## src/rtl/seg_display_if.sv

```systemverilog
// Bus between a scan-strobe/value source and the 7-segment display scanner.
interface seg_display_if #(
    parameter int DIGITS = 4
);
    logic                  tick;
    logic                  load;
    logic [4*DIGITS-1:0]   value;
    logic [DIGITS-1:0]     dp_in;
    logic                  lz_blank;
    logic [DIGITS-1:0]     an;
    logic [6:0]            seg;
    logic                  dp;
    logic                  frame_done;

    modport master (
        output tick, load, value, dp_in, lz_blank,
        input  an, seg, dp, frame_done
    );

    modport slave (
        input  tick, load, value, dp_in, lz_blank,
        output an, seg, dp, frame_done
    );
endinterface

```

## src/rtl/seg_display_scanner.sv

```systemverilog
// Multiplexed 7-segment scanner: per-digit SHOW slots separated by blank gaps,
// frame-synchronous value commit and optional leading-zero blanking.
module seg_display_scanner #(
    parameter int DIGITS         = 4,
    parameter int BLANK_CYCLES   = 2,
    parameter bit AN_ACTIVE_LOW  = 1'b1,
    parameter bit SEG_ACTIVE_LOW = 1'b1
) (
    input logic          clk,
    input logic          rst,
    seg_display_if.slave bus
);
    localparam int               IDX_W    = $clog2(DIGITS);
    localparam logic [0:0]       ST_BLANK = 1'b0;
    localparam logic [0:0]       ST_SHOW  = 1'b1;
    localparam logic [IDX_W-1:0] IDX_LAST = IDX_W'(DIGITS - 1);
    localparam logic [8:0]       GAP_LEN  = 9'(BLANK_CYCLES);
    localparam logic [DIGITS-1:0] AN_OFF  = AN_ACTIVE_LOW ? {DIGITS{1'b1}} : {DIGITS{1'b0}};
    localparam logic [6:0]       SEG_OFF  = SEG_ACTIVE_LOW ? 7'h7F : 7'h00;
    localparam logic             DP_OFF   = SEG_ACTIVE_LOW ? 1'b1 : 1'b0;

    // Active-high {g,f,e,d,c,b,a} pattern for one hex nibble.
    function automatic logic [6:0] hex_decode(input logic [3:0] nib);
        case (nib)
            4'h0:    hex_decode = 7'h3F;
            4'h1:    hex_decode = 7'h06;
            4'h2:    hex_decode = 7'h5B;
            4'h3:    hex_decode = 7'h4F;
            4'h4:    hex_decode = 7'h66;
            4'h5:    hex_decode = 7'h6D;
            4'h6:    hex_decode = 7'h7D;
            4'h7:    hex_decode = 7'h07;
            4'h8:    hex_decode = 7'h7F;
            4'h9:    hex_decode = 7'h6F;
            4'hA:    hex_decode = 7'h77;
            4'hB:    hex_decode = 7'h7C;
            4'hC:    hex_decode = 7'h39;
            4'hD:    hex_decode = 7'h5E;
            4'hE:    hex_decode = 7'h79;
            4'hF:    hex_decode = 7'h71;
            default: hex_decode = 7'h00;
        endcase
    endfunction

    logic [0:0]          state_r, state_s;
    logic [IDX_W-1:0]    idx_r, idx_s;
    logic [7:0]          gap_r, gap_s;
    logic                wrap_s;
    logic [4*DIGITS-1:0] pend_val_r, pend_val_s, disp_val_r, disp_val_s;
    logic [DIGITS-1:0]   pend_dp_r, pend_dp_s, disp_dp_r, disp_dp_s;
    logic [DIGITS-1:0]   lz_mask_s;
    logic                zero_run_s;
    logic                lit_s;
    logic [3:0]          nib_s;
    logic [DIGITS-1:0]   an_act_s, an_s, an_r;
    logic [6:0]          seg_act_s, seg_s, seg_r;
    logic                dp_act_s, dp_s, dp_r;
    logic                frame_done_r;

    // Scan FSM: gap counting in BLANK, tick-driven digit advance in SHOW.
    always_comb begin
        state_s = state_r;
        idx_s   = idx_r;
        gap_s   = gap_r;
        wrap_s  = 1'b0;
        case (state_r)
            ST_BLANK: begin
                if (({1'b0, gap_r} + 9'd1) >= GAP_LEN) begin
                    state_s = ST_SHOW;
                    gap_s   = 8'd0;
                end else begin
                    gap_s = gap_r + 8'd1;
                end
            end
            ST_SHOW: begin
                if (bus.tick) begin
                    wrap_s  = (idx_r == IDX_LAST);
                    idx_s   = wrap_s ? {IDX_W{1'b0}} : idx_r + IDX_W'(1);
                    state_s = (GAP_LEN == 9'd0) ? ST_SHOW : ST_BLANK;
                    gap_s   = 8'd0;
                end else begin
                    state_s = ST_SHOW;
                end
            end
            default: begin
                state_s = ST_BLANK;
                idx_s   = {IDX_W{1'b0}};
                gap_s   = 8'd0;
            end
        endcase
    end

    // Pending capture and frame-wrap commit; a load on the wrap edge bypasses straight through.
    always_comb begin
        pend_val_s = bus.load ? bus.value : pend_val_r;
        pend_dp_s  = bus.load ? bus.dp_in : pend_dp_r;
        disp_val_s = wrap_s ? pend_val_s : disp_val_r;
        disp_dp_s  = wrap_s ? pend_dp_s : disp_dp_r;
    end

    // Digit k is a leading zero when every nibble from the top down to k is zero.
    always_comb begin
        zero_run_s = 1'b1;
        lz_mask_s  = {DIGITS{1'b0}};
        for (int k = DIGITS - 1; k >= 0; k--) begin
            zero_run_s   = zero_run_s & (disp_val_s[4*k +: 4] == 4'h0);
            lz_mask_s[k] = zero_run_s & (k != 0);
        end
    end

    // Outputs derived from next-state so they change on the edge the FSM enters a state.
    always_comb begin
        nib_s = disp_val_s[{idx_s, 2'b00} +: 4];
        lit_s = (state_s == ST_SHOW) && !(bus.lz_blank && lz_mask_s[idx_s]);
        if (lit_s) begin
            an_act_s  = DIGITS'(1) << idx_s;
            seg_act_s = hex_decode(nib_s);
            dp_act_s  = disp_dp_s[idx_s];
        end else begin
            an_act_s  = {DIGITS{1'b0}};
            seg_act_s = 7'h00;
            dp_act_s  = 1'b0;
        end
        an_s  = AN_ACTIVE_LOW ? ~an_act_s : an_act_s;
        seg_s = SEG_ACTIVE_LOW ? ~seg_act_s : seg_act_s;
        dp_s  = SEG_ACTIVE_LOW ? ~dp_act_s : dp_act_s;
    end

    // State, data and output registers.
    always_ff @(posedge clk or posedge rst) begin
        if (rst) begin
            state_r      <= ST_BLANK;
            idx_r        <= {IDX_W{1'b0}};
            gap_r        <= 8'd0;
            pend_val_r   <= {(4*DIGITS){1'b0}};
            pend_dp_r    <= {DIGITS{1'b0}};
            disp_val_r   <= {(4*DIGITS){1'b0}};
            disp_dp_r    <= {DIGITS{1'b0}};
            an_r         <= AN_OFF;
            seg_r        <= SEG_OFF;
            dp_r         <= DP_OFF;
            frame_done_r <= 1'b0;
        end else begin
            state_r      <= state_s;
            idx_r        <= idx_s;
            gap_r        <= gap_s;
            pend_val_r   <= pend_val_s;
            pend_dp_r    <= pend_dp_s;
            disp_val_r   <= disp_val_s;
            disp_dp_r    <= disp_dp_s;
            an_r         <= an_s;
            seg_r        <= seg_s;
            dp_r         <= dp_s;
            frame_done_r <= wrap_s;
        end
    end

    assign bus.an         = an_r;
    assign bus.seg        = seg_r;
    assign bus.dp         = dp_r;
    assign bus.frame_done = frame_done_r;
endmodule

```

## src/flat_wrapper.sv

```systemverilog
// flat-port wrapper written by rule: the top's interface ports become plain ports
module seg_display_scanner_flat 
#(
    parameter int DIGITS         = 4,
    parameter int BLANK_CYCLES   = 2,
    parameter bit AN_ACTIVE_LOW  = 1'b1,
    parameter bit SEG_ACTIVE_LOW = 1'b1
)
  (clk, rst, bus_tick, bus_load, bus_value, bus_dp_in, bus_lz_blank, bus_an, bus_seg, bus_dp, bus_frame_done);
  seg_display_if #(.DIGITS(DIGITS)) bus_i ();
  input logic clk;
  input logic rst;
  input wire logic [$bits(bus_i.tick)-1:0] bus_tick;
  input wire logic [$bits(bus_i.load)-1:0] bus_load;
  input wire logic [$bits(bus_i.value)-1:0] bus_value;
  input wire logic [$bits(bus_i.dp_in)-1:0] bus_dp_in;
  input wire logic [$bits(bus_i.lz_blank)-1:0] bus_lz_blank;
  output wire logic [$bits(bus_i.an)-1:0] bus_an;
  output wire logic [$bits(bus_i.seg)-1:0] bus_seg;
  output wire logic [$bits(bus_i.dp)-1:0] bus_dp;
  output wire logic [$bits(bus_i.frame_done)-1:0] bus_frame_done;
  assign bus_i.tick = bus_tick;
  assign bus_i.load = bus_load;
  assign bus_i.value = bus_value;
  assign bus_i.dp_in = bus_dp_in;
  assign bus_i.lz_blank = bus_lz_blank;
  assign bus_an = bus_i.an;
  assign bus_seg = bus_i.seg;
  assign bus_dp = bus_i.dp;
  assign bus_frame_done = bus_i.frame_done;
  seg_display_scanner #(.DIGITS(DIGITS), .BLANK_CYCLES(BLANK_CYCLES), .AN_ACTIVE_LOW(AN_ACTIVE_LOW), .SEG_ACTIVE_LOW(SEG_ACTIVE_LOW)) u_core (.clk(clk), .rst(rst), .bus(bus_i));
endmodule
```

## config.mk

```make
export PLATFORM = asap7
export DESIGN_NAME = seg_display_scanner_flat
export DESIGN_NICKNAME = d
export VERILOG_FILES = /design/src/rtl/seg_display_if.sv /design/src/rtl/seg_display_scanner.sv /design/src/flat_wrapper.sv
export SDC_FILE = /design/constraint.sdc
export NUM_CORES = 1
export LEC_CHECK = 0
export BUFFER_PORTS_ARGS = -buffer_cell BUFx2_ASAP7_75t_R
export CAP_MARGIN = 40
export CORE_ASPECT_RATIO = 1.5
export CORE_MARGIN = 0.75
export CORE_UTILIZATION = 40
export CORNER = WC
export CTS_BUF_LIST = BUFx8_ASAP7_75t_R
export DETAILED_ROUTE_END_ITERATION = 10
export HOLD_SLACK_MARGIN = 3.0
export MAX_ROUTING_LAYER = M5
export SLEW_MARGIN = 20
export SYNTH_ARGS = -nofsm -noshare
export SYNTH_HDL_FRONTEND = slang
export SYNTH_SLANG_ARGS = --single-unit
```

## constraint.sdc

```tcl
# times in ps, capacitances in fF
create_clock -name clk -period 575 [get_ports clk]
set_clock_uncertainty 20 [all_clocks]
set_input_delay 143.75 -clock clk [delete_from_list [all_inputs] [get_ports clk]]
set_output_delay 143.75 -clock clk [all_outputs]
set_load 1 [all_outputs]
```

==> results of run 1 <==
-- kinds of logic after synthesis --
| group | synth area share (%) |
|---|---|
| AND/OR/NAND/NOR | 14.3 |
| flip-flops | 49.4 |
| other | 0.100 |
| AO/OA/AOI/OAI | 27.5 |
| adder cells (fa/ha/maj) | 0.300 |
| buffers and inverters | 8.43 |
-- registers in the layout (all words and copies together), names as in the netlist --
register               flops
u_core.bus.seg             7
u_core.bus.an              4
u_core.disp_val_r         16
u_core.bus.frame_done      1
u_core.bus.dp              1
u_core.state_r             1
u_core.pend_dp_r           4
u_core.idx_r               2
u_core.pend_val_r         16
u_core.gap_r               1
u_core.disp_dp_r           4
-- final timing paths --
| path | endpoint | slack (ps) | startpoint |
|---|---|---|---|
| worst max-delay path | u_core.bus.seg[0] | 21 | bus_tick |
| worst min-delay path | u_core.disp_dp_r[0] | 81 | u_core.disp_dp_r[0] |
| worst max register to register | u_core.bus.seg[0] | 24 | u_core.idx_r[1] |
| worst min register to register | u_core.disp_dp_r[0] | 81 | u_core.disp_dp_r[0] |
| max in group asynchronous | u_core.disp_val_r[15] | 274 | rst |
| min in group asynchronous | u_core.pend_dp_r[0] | 108 | rst |
-- layout make-up --
type                            count  area [µm²]  area share (%)
Tie cell                           57        2.49            4.50
Clock inverter                      3       0.131           0.237
Tap cell                           94        2.74            4.95
Inverter                           42        1.92            3.47
Multi-Input combinational cell    161        18.4            33.2
Timing Repair Buffer               77        6.15            11.1
Clock buffer                       11        1.92            3.47
Sequential cell                    57        21.6            39.0
-- worst min-delay path, stage by stage, from the launching register on --
cell and delay, ps:
DFFASRHQNx1 77, AO21x1 32, INVx1 13
-- through the flow --
step	utilization, %	instances	setup TNS (ps)	hold slack [ps]
after floorplan	-	337	0	73.5
after global placement	49.3	488	-490	80.4
after detailed placement	49.3	488	-503	81.4
after CTS	51.2	502	0	81.6
after global routing	51.2	502	0	82.2
final	51.2	502	0	80.9
-- per-layer routing --
layer  track usage [%]  vias up  part of all wire, %
M1                   -     1143                    -
M2                13.6     1589                   36
M5                3.39        0                  4.4
M3                15.4       96                   55
M6                   -        0                    0
M4                2.33       33                  4.8
M7                   -        -                    0
-- power groups by stage --
| stage | Clock (mW) | Sequential, mW | Combinational [mW] |
|---|---|---|---|
| after floorplan | 0 | 0.151 | 0.249 |
| after global placement | 0 | 0.150 | 0.312 |
| after detailed placement | 0 | 0.150 | 0.314 |
| after CTS | 0.0841 | 0.148 | 0.315 |
| after global routing | 0.0872 | 0.150 | 0.329 |
| final | 0.0823 | 0.148 | 0.315 |
-- placed cells by master (no fill, tap or decap), drive strengths merged, types with 3 or more instances in the layout --
cell,n
AND3,6
OAI21,3
OR3,7
AO31,17
OA211,8
OA21,18
AOI21,3
AO21,31
NAND2,9
OR2,3
AND2,9
NOR2,25
INV,45
TIEHI,57
OR4,5
BUF,88
AO32,4
AO221,4
DFFASRHQN,57
==> impl_results.md, run 1 <==
* Min Clock Period, post-route at between 500 and 600 ps
* Largest delay share family, worst path: simple AND/OR/NAND/NOR gates
* Internal power at approximately 0.35 mW
* Post-CTS Resized at 0
* Drt pass-1 iters at 4
* Post-synth top cells: 57 x DFFASRHQNx1, 40 x INVx1, 29 x AO21x1
* GP Congestion at 0.660
* Initial DRC Count at 33
* Comb power frac at 57.8%
* WL/cell at around 1.5 µm
* P_sw at just under 0.2 mW
* Antenna-violating nets left at 0
* Wl on M2 at 275 µm
* Syn_area_per_cell at 0.156 µm²
* Pleak at roughly 470 nW
* CP Cell Sequence: BUFx2 > INVx3 > OR4x2 > BUFx6f > OA21x2 > AOI211x1 > BUFx3 > AOI211x1 > OA211x2 > OR4x1
* Count leader, synth: DFFASRHQNx1
* Max Cap Viol at 0
* DP HPWL at 602 µm
* Status: finished, final reports clean
* Final hold vios at 0
* Die Y-Extent at 14.3 µm
* Cells after Synth at between 200 and 300
* Nets at 430
* Fin area at around 55 µm²
* Crit. End Element: register
* CP Depth at 10
* Power per cell area at 9850 nW/µm²
* Critical path fanouts, max at 13
* Grt total ovfl at 0
* Post-CTS Hold Fix Bufs at 0
* Hold Crit Class: register to register
* Clock-pin transition on the worst setup and hold timing paths at ~19 ps
* Yosys top cell area share at between 40% and 50%
* Top_reg_cell synth: DFFASRHQNx1
* Seq pwr share at 27.1%
* Row count at 47
* Pre-CTS WS at -51.1 ps
* Worst Hold Depth at 2
* Seq cells post-synth at 57
* Synth warn at 1
* PortBufs at 37
* Layout filler cell count at 592
* Data required time of the critical path at 617 ps
* Largest net degree at the start of global routing at 46
* Placed cell areas at 53.3 µm²
* First-pass GRT wire length at ~1.3 mm
* CORE AREA at 108 µm²
* WS Path Type: primary input to register
* Share of layout cells above drive strength 1 at 37.7%
* Mapped cell area at between 40 and 50 µm²
* Worst path bufs/invs at 4
* Via density per instance at 5.70
* Clock power frac at 15.1%
* Total power draw at 0.546 mW
* Vias in the first global route at 2889
* H-tree depth at 3
* Setup bufs post-CTS at 0
* CTS tree: built
* Final setup viols at 0
* Via count at between 2000 and 3000
* Peak VDD IR at 2.26 mV
* Gr usage total at roughly a tenth
* Worst path most repeated cell: AOI211x1
* Slew HR at a little under a third
* Max incr delay on CP at 104 ps
* Register area share after synthesis at 49.4%
* Worst-Skew Late Latency at 74 ps
* # diodes at 0
* M4 Wirelength at 37 µm
* CTS root buf: BUFx8
* F_max at 1.81 GHz
* CP arrival at 595 ps
* Netlist cell types at 31
* Synth area leader: DFFASRHQNx1
* Final slew viol count at 0
* Crit-path slowest cell: OR4x2
* Final period utilization at a little over nine tenths
* Worst r2r path cells at 8
* Post-layout worst setup margin at 21.3 ps
* Kind of start point of the critical path: primary input
* Switch share at 35.9%
* Initial core utilization at approximately 40%
* DR WL M3 at 425 µm
* Slew of the pin with the lowest slew margin at 221 ps
* RSZ-0062 raised after global routing: false
* Clock Sinks at between 50 and 60
* P&R area growth vs syn at 26.6%
* DRC at 0
* Drt total wl at about 770 µm
* Die Wd at about 10 µm
* Die area at 144 µm²
* Cts bufs inserted at 9
* Synth area leaders: DFFASRHQNx1 49%, AO31x2 9.1%, AO21x1 5.8%
* Max clock buf depth at 2
* I/O pin cnt at 38
* Synth async-reset ratio at 100%
No activity file was read; power rests on OpenSTA's default activity.
==> inputs of run 2 (changes only) <==
--- a/config.mk
+++ b/config.mk
@@ -9,12 +9,14 @@
 export CAP_MARGIN = 40
 export CORE_ASPECT_RATIO = 1.5
 export CORE_MARGIN = 0.75
-export CORE_UTILIZATION = 40
+export CORE_UTILIZATION = 50
 export CORNER = WC
 export CTS_BUF_LIST = BUFx8_ASAP7_75t_R
 export DETAILED_ROUTE_END_ITERATION = 10
 export HOLD_SLACK_MARGIN = 3.0
 export MAX_ROUTING_LAYER = M5
+export PLACE_DENSITY = 0.74
+export REMOVE_ABC_BUFFERS = 1
 export SLEW_MARGIN = 20
 export SYNTH_ARGS = -nofsm -noshare
 export SYNTH_HDL_FRONTEND = slang
==> impl_results.md, run 2 (synthesis results as in run 1) <==
* Status: finished, final reports clean
* CTS tree: built
* Post-layout util at 64.0%
* # diodes at 0
* Data required time of the critical path at 619 ps
* CP Depth at 8
* Gr usage total at 11.3%
* Critical path fanouts, max at 17
* RSZ-0062 raised after global routing: false
* Max clock buf depth at 2
* Peak VDD IR at 2.98 mV
* Crit-path slowest cell: DFFASRHQNx1
* Post-route setup TNS at 0 ps
* Worst-Skew Late Latency at 73 ps
* Slew HR at approximately 29%
* Pleak at 475 nW
* Worst r2r path cells at 8
* CORE AREA at between 80 and 90 µm²
* Max Cap Viol at 0
* GP Congestion at 0.720
* Die Y-Extent at 13.0 µm
* PortBufs at 37
* F_max at approximately 1.8 GHz
* CP Cell Sequence: OR4x2 > BUFx6f > NAND2x2 > AOI211x1 > BUFx3 > OR2x2 > AND4x1 > OR5x1
* Max incr delay on CP at 122 ps
* Final period utilization at 97.2%
* Final setup viols at 0
* Cts bufs inserted at 9
* CP arrival at between 600 and 700 ps
* Worst path bufs/invs at 2
* Clock Sinks at 57
* CP startpoint: u_core.idx_r[1]
* Row count at between 40 and 50
* Post-CTS Hold Fix Bufs at 0
* H-tree depth at 3
* I/O pin cnt at 38
* Layout filler cell count at about 450
* DP HPWL at 612 µm
* CTS root buf: BUFx8
* Grt total ovfl at 0
* Reg2reg setup slack at ~16 ps
* WL/cell at 1.58 µm
* Hold Crit Class: register to register
* Share of layout cells above drive strength 1 at about 39%
* Setup bufs post-CTS at 0
* P&R area growth vs syn at 26.3%
* Clock-pin transition on the worst setup and hold timing paths at 20 ps
* Most common cell after layout, fill and taps aside: BUFx2
* Initial core utilization at between 50% and 60%
* Via count at about 3000
* Die area at 118 µm²
* Initial DRC Count at between 40 and 50
* Kind of start point of the critical path: register
* Antenna-violating nets left at 0
* Power per cell area at 9960 nW/µm²
* Worst r2r src: u_core.idx_r[1]
* Post-CTS Resized at 0
* Nets at 431
* Min Clock Period, post-route at 559 ps
* Largest delay share family, worst path: simple AND/OR/NAND/NOR gates
* Slew of the pin with the lowest slew margin at between 200 and 250 ps
* DRC at 0
* Vias in the first global route at 2912
* Final hold vios at 0
* Largest net degree at the start of global routing at 47
* First-pass GRT wire length at 1.30 mm
* Via density per instance at around 6
* Drt pass-1 iters at 4
* Final slew viol count at 0
* Most frequent cells in the layout: 68 x BUFx2, 57 x DFFASRHQNx1, 57 x TIEHIx1
* Crit. End Element: register
* WS Path Type: register to register
* CP endpoint: u_core.bus.seg[3]
* Drt total wl at around 800 µm
* Reg-to-reg endpoint: u_core.bus.seg[3]
* Die Wd at ~9.1 µm
## run 2: changes by cell type in the layout (fill, tap and decap cells not counted)
cell,before,now
BUFx2,64,68
BUFx6f,6,5
INVx1,41,39
INVx3,2,5
BUFx3,7,5
INVx2,2,3
## run 2: metrics by stage
stage,total power [mW],std cells,area (µm²),hold slack [ps],setup slack [ps]
CTS,0.551,495,55.3,77.5,19.4
detailed placement,0.463,479,53.0,77.5,-32.2
global route,0.572,495,55.3,80.1,6.15
global placement,0.459,479,53.0,78.8,-26.0
finish,0.551,495,55.3,77.1,15.9
floorplan,0.383,317,44.4,73.5,-75.4
## run 2: metal layers
layer	vias up	track usage, %	wire [µm]
M4	36	2.09	40
M3	125	19.8	439
M2	1615	16.1	265
M6	0	-	0
M1	1147	-	-
M5	0	4.24	35
M7	-	-	0
## run 2: worst min-delay path by stage
| stage | start | endpoint | slack [ps] | cells after the start |
|---|---|---|---|---|
| 2_1_floorplan | u_core.disp_dp_r[0] | u_core.disp_dp_r[0] | 73 | 2 |
| 3_3_place_gp | u_core.disp_dp_r[1] | u_core.disp_dp_r[1] | 79 | 2 |
| 3_5_place_dp | u_core.disp_dp_r[1] | u_core.disp_dp_r[1] | 77 | 2 |
| 4_1_cts | u_core.disp_dp_r[1] | u_core.disp_dp_r[1] | 78 | 2 |
| 5_1_grt | bus_dp_in[2] | u_core.pend_dp_r[2] | 80 | 2 |
| 6_report | u_core.disp_dp_r[1] | u_core.disp_dp_r[1] | 77 | 2 |
## run 2: area by class of cell
class                   count  area, µm²  area share [%]
clock inverters             5      0.350           0.633
well taps                  84       2.45            4.43
flip-flops and latches     57       21.6            39.1
multi-input cells         161       18.4            33.3
repair buffers             78       6.12            11.1
inverters                  42       1.90            3.43
tie cells                  57       2.49            4.51
clock buffers              11       1.92            3.48
## run 2: worst reg2reg max path: stages, from the launching register on
cell         delay, ps
DFFASRHQNx1        122
OR4x2               86
BUFx6f              41
NAND2x2             49
AOI211x1            46
BUFx3               43
OR2x2               41
AND4x1              33
OR5x1               69
## run 2: report_power, final
part / switching (mW) / internal, mW
Combinational: 0.152 / 0.160
Clock: 0.0349 / 0.0530
Sequential: 0.0138 / 0.137
Total: 0.200 / 0.350
==> inputs of run 3 (changes only) <==
--- a/config.mk
+++ b/config.mk
@@ -5,17 +5,17 @@
 export SDC_FILE = /design/constraint.sdc
 export NUM_CORES = 1
 export LEC_CHECK = 0
-export BUFFER_PORTS_ARGS = -buffer_cell BUFx2_ASAP7_75t_R
 export CAP_MARGIN = 40
 export CORE_ASPECT_RATIO = 1.5
-export CORE_MARGIN = 0.75
+export CORE_MARGIN = 0.5
 export CORE_UTILIZATION = 50
 export CORNER = WC
 export CTS_BUF_LIST = BUFx8_ASAP7_75t_R
 export DETAILED_ROUTE_END_ITERATION = 10
+export DONT_BUFFER_PORTS = 1
 export HOLD_SLACK_MARGIN = 3.0
 export MAX_ROUTING_LAYER = M5
-export PLACE_DENSITY = 0.74
+export PLACE_DENSITY = 0.7
 export REMOVE_ABC_BUFFERS = 1
 export SLEW_MARGIN = 20
 export SYNTH_ARGS = -nofsm -noshare
==> impl_results.md, run 3 (synthesis results as in run 1) <==
* Nets at ~380
* Gr usage total at 11.5%
* I/O pin cnt at 38
* Seq pwr share at 28.1%
* Cts bufs inserted at 9
* RSZ-0062 raised after global routing: false
* PortBufs at 0
* Power per cell area at 10300 nW/µm²
* Largest delay share family, worst path: simple AND/OR/NAND/NOR gates
* Crit. End Element: register
* Share of layout cells above drive strength 1 at 29.2%
* Final period utilization at around 96%
* Largest net degree at the start of global routing at 46
* Slew of the pin with the lowest slew margin at 227 ps
* CTS root buf: BUFx8
* Die area at 108 µm²
* WL/cell at 1.63 µm
* CORE AREA at 85.7 µm²
* F_max at 1.81 GHz
* Kind of start point of the critical path: register
* CP startpoint: u_core.idx_r[1]
* Post-CTS Hold Fix Bufs at 0
* Max Cap Viol at 0
* Final setup viols at 0
* Status: finished, final reports clean
* Final hold vios at 0
* H-tree depth at 3
* Min Clock Period, post-route at 554 ps
* CP arrival at ~580 ps
* Switch share at around 36%
* Final slew viol count at 0
* Peak VDD IR at 2.65 mV
* WS Path Type: register to register
* Pre-CTS WS at -19.9 ps
* Comb power frac at around 55%
* DP HPWL at between 500 and 600 µm
* Drt total wl at 721 µm
* Max incr delay on CP at 117 ps
* Reg2reg setup slack at 21 ps
* Reg-to-reg endpoint: u_core.bus.seg[1]
* Antenna-violating nets left at 0
* Vias in the first global route at between 2000 and 3000
* Crit-path slowest cell: DFFASRHQNx1
* Via count at 2767
* CP Depth at 8
* Worst path bufs/invs at 2
* Worst-Skew Late Latency at 73 ps
* Non-Filler Instances at ~440
* # diodes at 0
* CTS tree: built
* Worst r2r path cells at 8
* Post-layout worst setup margin at 21.4 ps
* Initial core utilization at 51.0%
* Grt total ovfl at 0
* Initial DRC Count at between 60 and 70
* Hold Crit Class: primary input to register
* Max clock buf depth at 2
* Clock-pin transition on the worst setup and hold timing paths at 20 ps
* Clock Sinks at 57
* P&R area growth vs syn at 17.5%
* Most frequent cells in the layout: 57 x DFFASRHQNx1, 57 x TIEHIx1, 41 x INVx1
* Data required time of the critical path at approximately 600 ps
* Worst r2r src: u_core.idx_r[1]
* CP Cell Sequence: OR4x2 > BUFx3 > OA21x2 > OR5x1 > AOI21x1 > AO21x1 > BUFx3 > AO221x1
* Clock power frac at between 10% and 20%
* Row count at 42
* Die Y-Extent at 12.5 µm
* Via density per instance at 6.25
* First-pass GRT wire length at 1.17 mm
* GP Congestion at 0.608
* Drt pass-1 iters at 4
* Worst path most repeated cell: BUFx3
* DRC at 0
* Die Wd at 8.64 µm
* Slew HR at 29.1%
* Critical path fanouts, max at 11
* Pleak at 422 nW
* Post-CTS Resized at 0
* Setup bufs post-CTS at 0
* Internal power at roughly 0.34 mW
* CP endpoint: u_core.bus.seg[1]
* # placed instances at 427
* P_sw at about 0.19 mW
==> run 3: area by class of cell <==
cell class,instances,area [µm²]
tap,84,2.45
sequential,57,21.6
timing repair buffer,26,2.23
tie,57,2.49
fill,473,34.3
clock inverter,4,0.219
inverter,42,1.90
clock buffer,12,2.10
multi-input combinational,161,18.4
==> run 3: metal layers <==
metal | up-vias | track usage, % | routed length [µm]
M4 | 38 | 3.25 | 41
M7 | - | - | 0
M3 | 114 | 19.9 | 401
M2 | 1572 | 15.7 | 243
M1 | 1043 | - | -
M5 | 0 | 4.27 | 33
M6 | 0 | - | 0
==> run 3: per-stage QoR <==
step                hold WS (ps)  setup TNS (ps)  instance area, µm²  total power [mW]  util, %
global placement            78.5            -127                49.1             0.441     57.3
floorplan                   73.5            -515                44.4             0.383        -
CTS                         55.7               0                51.4             0.533     60.0
finish                      58.8               0                51.4             0.532     60.0
global route                55.8               0                51.4             0.551     60.0
detailed placement          79.9            -178                49.1             0.443     57.3
==> run 3: worst min-delay path by stage <==
| stage | from | to | slack (ps) | cells past startpoint |
|---|---|---|---|---|
| after floorplan | u_core.disp_dp_r[0] | u_core.disp_dp_r[0] | 73 | 2 |
| after global routing | bus_value[12] | u_core.pend_val_r[12] | 56 | 1 |
| after detailed placement | u_core.disp_dp_r[1] | u_core.disp_dp_r[1] | 80 | 2 |
| final | bus_dp_in[2] | u_core.pend_dp_r[2] | 59 | 1 |
| after CTS | bus_dp_in[2] | u_core.pend_dp_r[2] | 56 | 1 |
| after global placement | u_core.disp_dp_r[1] | u_core.disp_dp_r[1] | 78 | 2 |
==> run 3: power by group through the flow <==
stage | Sequential [mW] | Clock (mW) | Combinational, mW
finish | 0.150 | 0.0885 | 0.294
floorplan | 0.151 | 0 | 0.233
detailed placement | 0.151 | 0 | 0.292
global placement | 0.151 | 0 | 0.290
CTS | 0.150 | 0.0897 | 0.293
global route | 0.151 | 0.0925 | 0.307
